===== src/rtl/mem_arbiter.sv =====
// mem_arbiter: round-robin arbiter between NCORES core load/store ports and
// one shared single-port data memory.
//
// Handshake: a core raises core_req[i] with core_we/core_addr/core_wdata and
// holds all of them until core_ack[i] pulses for one cycle. A granted command
// appears on the registered mem_* outputs the cycle after the grant. The ack
// (with load data taken straight from mem_dout) follows one cycle later, so a
// core that wins at once sees its ack two cycles after raising core_req. While
// a core is busy, its request lines are not looked at. A core may issue again
// in the cycle right after its ack.
//
// Optional feature macro: MEM_ARB_ADDR_CHECK_EN adds core_err and suppresses
// the memory strobe for addresses at or above 2^LMEM.
module mem_arbiter #(
  parameter int NCORES = 2,
  parameter int TAM    = 16,
  parameter int LMEM   = 8
) (
  input  logic                  clk,
  input  logic                  rst,
  input  logic [NCORES-1:0]     core_req,
  input  logic [NCORES-1:0]     core_we,
  input  logic [NCORES*TAM-1:0] core_addr,
  input  logic [NCORES*TAM-1:0] core_wdata,
  output logic [NCORES-1:0]     core_ack,
  output logic [NCORES*TAM-1:0] core_rdata,
`ifdef MEM_ARB_ADDR_CHECK_EN
  output logic [NCORES-1:0]     core_err,
`endif
  output logic [TAM-1:0]        mem_addr,
  output logic [TAM-1:0]        mem_din,
  output logic                  mem_write,
  output logic                  mem_load,
  input  logic [TAM-1:0]        mem_dout
);

  localparam int IDW = (NCORES > 1) ? $clog2(NCORES) : 1;

`ifdef MEM_ARB_ADDR_CHECK_EN
  localparam bit ADDR_CHECK = 1'b1;
`else
  localparam bit ADDR_CHECK = 1'b0;
`endif

  logic [NCORES-1:0] busy;
  logic [NCORES-1:0] elig;
  logic [NCORES-1:0] set_mask;
  logic [NCORES-1:0] clr_mask;
  logic [IDW-1:0]    rr;
  logic [IDW-1:0]    rr_next;
  logic [IDW-1:0]    cand;
  logic [IDW-1:0]    win_id;
  logic              win_found;
  logic              win_we;
  logic              win_err;
  logic [TAM-1:0]    win_addr;
  logic [TAM-1:0]    win_wdata;

  // Stage 1 tracks the command sitting at the memory, stage 2 the one whose
  // read data is on mem_dout this cycle.
  logic              s1_valid;
  logic [IDW-1:0]    s1_id;
  logic              s1_we;
  logic              s1_err;
  logic              s2_valid;
  logic [IDW-1:0]    s2_id;
  logic              s2_we;
  logic              s2_err;

  // Round-robin scan for the first eligible core starting at rr.
  always_comb begin
    elig      = core_req & ~busy;
    win_found = 1'b0;
    win_id    = '0;
    cand      = '0;
    for (int k = 0; k < NCORES; k++) begin
      cand = IDW'((int'(rr) + k) % NCORES);
      if (!win_found && elig[cand]) begin
        win_found = 1'b1;
        win_id    = cand;
      end
    end
    win_addr  = core_addr[win_id*TAM +: TAM];
    win_wdata = core_wdata[win_id*TAM +: TAM];
    win_we    = core_we[win_id];
    win_err   = ADDR_CHECK && ((win_addr >> LMEM) != '0);
    rr_next   = IDW'((int'(win_id) + 1) % NCORES);
    set_mask  = win_found ? (NCORES'(1) << win_id) : '0;
    clr_mask  = s2_valid ? (NCORES'(1) << s2_id) : '0;
  end

  // Issue the winner to memory, advance the pointer and the response pipeline.
  always_ff @(posedge clk or negedge rst) begin
    if (!rst) begin
      busy      <= '0;
      rr        <= '0;
      mem_addr  <= '0;
      mem_din   <= '0;
      mem_write <= 1'b0;
      mem_load  <= 1'b0;
      s1_valid  <= 1'b0;
      s1_id     <= '0;
      s1_we     <= 1'b0;
      s1_err    <= 1'b0;
      s2_valid  <= 1'b0;
      s2_id     <= '0;
      s2_we     <= 1'b0;
      s2_err    <= 1'b0;
    end else begin
      busy     <= (busy & ~clr_mask) | set_mask;
      s2_valid <= s1_valid;
      s2_id    <= s1_id;
      s2_we    <= s1_we;
      s2_err   <= s1_err;
      if (win_found) begin
        mem_addr  <= win_addr;
        mem_din   <= win_wdata;
        mem_write <= win_we & ~win_err;
        mem_load  <= ~win_we & ~win_err;
        rr        <= rr_next;
        s1_valid  <= 1'b1;
        s1_id     <= win_id;
        s1_we     <= win_we;
        s1_err    <= win_err;
      end else begin
        mem_write <= 1'b0;
        mem_load  <= 1'b0;
        s1_valid  <= 1'b0;
      end
    end
  end

  // Decode the stage-2 entry into the per-core ack and load data.
  always_comb begin
    core_ack   = '0;
    core_rdata = '0;
    if (s2_valid) core_ack[s2_id] = 1'b1;
    for (int i = 0; i < NCORES; i++) begin
      if (core_ack[i] && !s2_we && !s2_err) core_rdata[i*TAM +: TAM] = mem_dout;
    end
  end

`ifdef MEM_ARB_ADDR_CHECK_EN
  // Out-of-range access completes with an error flag instead of data.
  always_comb begin
    core_err = '0;
    if (s2_valid && s2_err) core_err[s2_id] = 1'b1;
  end
`endif

endmodule

===== config.mk =====
export PLATFORM = asap7
export DESIGN_NAME = mem_arbiter
export DESIGN_NICKNAME = d
export VERILOG_FILES = /design/src/rtl/mem_arbiter.sv
export SDC_FILE = /design/constraint.sdc
export NUM_CORES = 1
export LEC_CHECK = 0
export BUFFER_PORTS_ARGS = -buffer_cell BUFx4_ASAP7_75t_R
export CORE_MARGIN = 1.2
export CORE_UTILIZATION = 30
export CORNER = WC
export DETAILED_ROUTE_END_ITERATION = 6
export HOLD_SLACK_MARGIN = 8.0
export PLACE_DENSITY = 0.69
export SLEW_MARGIN = 20
export SYNTH_ARGS = -nofsm -noshare
export SYNTH_HDL_FRONTEND = slang
export SYNTH_SLANG_ARGS = --single-unit

===== constraint.sdc =====
# times in ps, capacitances in fF
create_clock -name clk -period 465 [get_ports clk]
set_clock_uncertainty 20 [all_clocks]
set_input_delay 46.5 -clock clk [delete_from_list [all_inputs] [get_ports clk]]
set_output_delay 46.5 -clock clk [all_outputs]
set_load 10 [all_outputs]

==> flow_summary.ini, run 1 <==
[clocking]
clockRootBuffer = BUFx2
clkLatencyLatePin_ps = 81
h-tree-depth = 2
numClockSinks = 43
clockBufferDepth = 2
cts_tree = built
cts_buffers = 5
clk_pin_slew_worst_paths_ps = 59

[timing]
min_period_over_period_pct = 100
slew_headroom_pct = 45.6
tightestPinTransition_ps = 174
finalSetupViolCount = 0
setup_tns_ps = 0
finalHoldViolations = 0
fmaxAchievable_ghz = 2.15
fin_crit_ps = 465
maxSlewViolCount = 0
rsz0062_at_grt = yes

[worst_setup_path]
critPathMaxFanout = 16
cp_data_arrival_time_ps = 398
crit_required_ps = 399
criticalPathCategory = reg -> out
cp-start-kind = flop
setup.worst_path.end_class = output port

[layout]
layout_common_cells = BUFx4 (153), BUFx2 (138), AND2x2 (66)
final_util_pct = 59.7
drive_gt1_share_pct = 68.2
final_area_um2 = 60.8
synthToLayoutAreaGrowth_pct = 91.8
fillers = 514
diodes = 0
finalNetCount = 623
multi_input_area_um2 = 12.6
final_common_cell = BUFx4
seq_area_um2 = 16.3

[floorplanning]
core_area_um2 = 102
die_w_um = 12.7
ios = 154
start_util_pct = 31.1
num_rows = 37
dieArea_um2 = 161
die_h_um = 12.7

[global_routing]
grt_pass1_wl_um = 1560
grt_util_m3_pct = 13.7
grt_util_m4_pct = 5.13
use_m2_pct = 15.2
busiest_layer = M2
grt_use_total_pct = 7.44
overflow = 0
grt_pass1_vias = 3304
grt_max_degree = 44

[synth]
synth_top_area_share_pct = 51.4
syn_inst = 213
synth_seq_cells = 43
synth_warnings = 1
synthTopCellsByArea = DFFASRHQNx1 (51%), AND2x2 (18%), AO221x1 (15%)
yosysTopAreaCell = DFFASRHQNx1
syn-cell-area_um2 = 31.7
yosysSeqAreaShare_pct = 51.4
syn_avg_cell_area_um2 = 0.149
synth_cell_type_count = 18

[drt]
postRouteAntennaNets = 0
dr.pass1.iters = 4
drt_iter0_markers = 141
drc = 0
viasPerCell = 5.58
routedWlPerCell_um = 1.71
vias = 3412
routed_wl_um = 1050

[placed_design]
place_area_um2 = 50.6
gp_congestion = 0.544
numPortBuffers = 153
dp_hpwl_um = 716

[power]
vdd_drop_max_mv = 0.995
leakagePower_nw = 965
total_power_uw = 125
power_density_nw_per_um2 = 2050

[worst_hold_path]
hp-class = in -> reg

[run_status]
status = complete, no violations

[run]
max_cap_viol_count = 0
## report_power, final
group	internal (mW)	switching [mW]	leakage, nW
registers	0.0475	0	80.8
logic	0.0211	0.00931	873
clock network	0.0189	0.0271	10.8
## flip-flops by register name, indices dropped and copies added, names as in the netlist
register / count
s1_valid: 1
s1_id: 1
mem_load: 1
s2_valid: 1
s2_id: 1
mem_addr: 16
busy: 2
rr: 1
s1_we: 1
s2_we: 1
mem_din: 16
mem_write: 1
## area by class of cell
type / count / share of cell area [%]
timing repair buffer: 286 / 41.8
tie: 43 / 3.09
inverter: 40 / 2.92
clock buffer: 8 / 1.17
multi-input combinational: 118 / 20.7
tap: 74 / 3.55
sequential: 43 / 26.8
## routing by layer
metal / vias to the layer above / wire, um
M1: 1306 / -
M2: 1771 / 376
M3: 280 / 452
M4: 55 / 163
M5: 0 / 57
M6: 0 / 0
M7: - / 0
## cell families after synthesis
group / count (synthesis) / synth area share, %
buffers and inverters: 51 / 8.83
AOI/OAI and AO/OA: 42 / 18.4
and+or+nand+nor: 76 / 21.2
other: 1 / 0.138
DFF: 43 / 51.4
## cells in the mapped netlist
master,number
AND2x2,66
AND3x1,4
AO21x1,2
AO221x1,32
AOI21x1,1
AOI22x1,1
BUFx2,8
BUFx6f,3
DFFASRHQNx1,43
INVx1,39
INVx3,1
NAND2x1,2
NAND3x1,1
NOR2x1,3
OA21x2,3
OA22x2,1
OAI22x1,2
TIEHIx1,1
## critical path, stage by stage (launching register included)
cell and delay, ps:
DFFASRHQNx1 107, INVx1 32, AND3x2 80, AND2x2 46, BUFx4 51
## through the flow
stage	cells	hold WS, ps	setup slack, ps
finish	612	12.8	0.187
global route	612	8.40	-15.7
global placement	475	49.1	59.4
CTS	585	6.66	-3.23
floorplan	255	-1.75	89.2
detailed placement	475	49.6	54.6
## repair_timing
action | 4_1_cts | 5_1_grt
endpoints found under the setup margin | 32 | 32
hold buffers | 101 | 27
hold endpoints to repair | 79 | 27
setup buffers | 1 | 0
gates cloned | 0 | 0
## path summary, 6_finish.rpt
kind	startpoint	endpoint	slack [ps]	cells past startpoint
max in group asynchronous	rst	s2_valid	360	4
worst min register to register	s1_valid	s2_valid	47	1
worst max-delay path	s2_valid	core_rdata[1]	0.2	4
worst min-delay path	core_addr[17]	mem_addr[1]	13	3
min in group asynchronous	rst	mem_addr[14]	18	4
worst max register to register	rr	mem_din[4]	19	4
Power figures use the tool's default switching activity.
==> inputs of run 2 (changes only) <==
CTS_BUF_LIST = BUFx8_ASAP7_75t_R   (was not set)
==> run 2 against run 1 <==
  * Non-clock buffer count is 74 lower
  * Final area is 8.5% lower
  * Final cell count is 12% lower
  * Die area stayed put
  * Wire length is 8.5% lower
  * Critical path depth stayed put
  * Combinational power is 21% lower
  * Sequential share of layout area is 2.5 points higher
  * Hold slack worse by 4.1 ps
  * Worst setup slack better by 23 ps
  * Fmax is 5.2% higher
==> flow_summary.ini, run 2 (synthesis gave the netlist of run 1 again) <==
[run_status]
status = complete, no violations

[placed_design]
detailedPlace.worstSlack_ps = 54.6
placed_cells = 475
dp_hpwl_um = 716
gp_congestion = 0.544
numPortBuffers = 153

[global_routing]
grt_use_total_pct = 7.05
grt_max_degree = 44
grt_pass1_wl_um = 1480
grt_pass1_vias = 3023
overflow = 0

[clocking]
cts_tree = built
cts_buffers = 5
h-tree-depth = 2
clkLatencyLatePin_ps = 67
clk_pin_slew_worst_paths_ps = 24
clockRootBuffer = BUFx8
clockBufferDepth = 2
numClockSinks = 43

[floorplanning]
num_rows = 37
ios = 154
start_util_pct = 31.1
dieArea_um2 = 161
die_w_um = 12.7
die_h_um = 12.7
core_area_um2 = 102

[timing]
fin_crit_ps = 442
fmaxAchievable_ghz = 2.26
finalSetupViolCount = 0
setup_tns_ps = 0
finalHoldViolations = 0
layout_setup_ws_ps = 23.0
maxSlewViolCount = 0
tightestPinTransition_ps = 176
slew_headroom_pct = 45.1
rsz0062_at_grt = no
min_period_over_period_pct = 95.0

[run]
max_cap_viol_count = 0

[layout]
layout_common_cells = BUFx4 (153), AND2x2 (66), BUFx2 (58)
largestRegisters = mem_addr x16, mem_din x16, busy x2
fillers = 532
final_common_cell = BUFx4
drive_gt1_share_pct = 62.7
finalNetCount = 549
diodes = 0
fin_cells = 538
synthToLayoutAreaGrowth_pct = 75.5

[drt]
dr.pass1.iters = 4
drt_iter0_markers = 101
routedWlPerCell_um = 1.78
drc = 0
vias = 3025
routed_wl_um = 960
postRouteAntennaNets = 0
viasPerCell = 5.62

[worst_hold_path]
hp-class = in -> reg

[power]
vdd_drop_max_mv = 1.47
power_density_nw_per_um2 = 2340
leakagePower_nw = 878

[worst_setup_path]
cp-start-kind = flop
path_delay_family = simple AND/OR/NAND/NOR gates
setup.worst_path.end_class = output port
critPathSlowestCell = DFFASRHQNx1
crit_required_ps = 399
critPathMaxFanout = 16
path_cells = INVx1, AND3x2, AND2x2, BUFx4
cp.buffers_inverters = 2
crit_path_max_incr_delay_ps = 97
cp_data_arrival_time_ps = 375
criticalPathCategory = reg -> out
-- run 2: metrics by stage --
step / instance area, um2 / util (%) / hold slack (ps) / total power, mW
2_1_floorplan: 33.5 / - / -1.75 / 0.0516
3_3_place_gp: 50.6 / 49.6 / 49.1 / 0.0689
3_5_place_dp: 50.6 / 49.6 / 49.6 / 0.0691
4_1_cts: 55.1 / 54.0 / 8.04 / 0.131
5_1_grt: 55.7 / 54.6 / 8.43 / 0.135
6_report: 55.7 / 54.6 / 8.67 / 0.130
-- run 2: power by group --
part	switching, mW	total [mW]	internal, mW
clock network	0.0277	0.0574	0.0297
logic	0.00756	0.0246	0.0162
registers	0	0.0480	0.0479
-- run 2: final timing paths --
check / start / endpoint / slack, ps / cells past startpoint
max: s2_valid / core_rdata[1] / 23 / 4
min: core_wdata[23] / mem_din[7] / 9 / 2
max reg2reg: rr / mem_addr[13] / 28 / 4
min reg2reg: s1_valid / s2_valid / 49 / 1
max in group asynchronous: rst / busy[0] / 372 / 2
min in group asynchronous: rst / mem_addr[14] / 10 / 2
-- run 2: repair_timing --
action                                  CTS  global route
setup buffers                             0             0
resized for setup                         2             0
endpoints found under the setup margin   32             0
hold endpoints to repair                 74             8
hold buffers                             47             8
-- run 2: area by class of cell --
type	instances	area (um2)	area share, %
clock buffer	5	0.875	1.57
clock inverter	3	0.146	0.262
inverter	40	1.78	3.20
multi-input combinational	118	12.6	22.6
sequential	43	16.3	29.3
tap	74	2.16	3.88
tie	43	1.88	3.38
timing repair buffer	212	19.9	35.8
-- run 2: metal layers --
| metal | wire [um] | GRT usage [%] | vias up | part of all wire [%] |
|---|---|---|---|---|
| M1 | - | - | 1158 | - |
| M2 | 368 | 15.1 | 1566 | 38 |
| M3 | 395 | 12.5 | 243 | 41 |
| M4 | 140 | 4.91 | 58 | 15 |
| M5 | 55 | 2.52 | 0 | 5.7 |
| M6 | 0 | 0 | 0 | 0 |
| M7 | 0 | 0 | - | 0 |
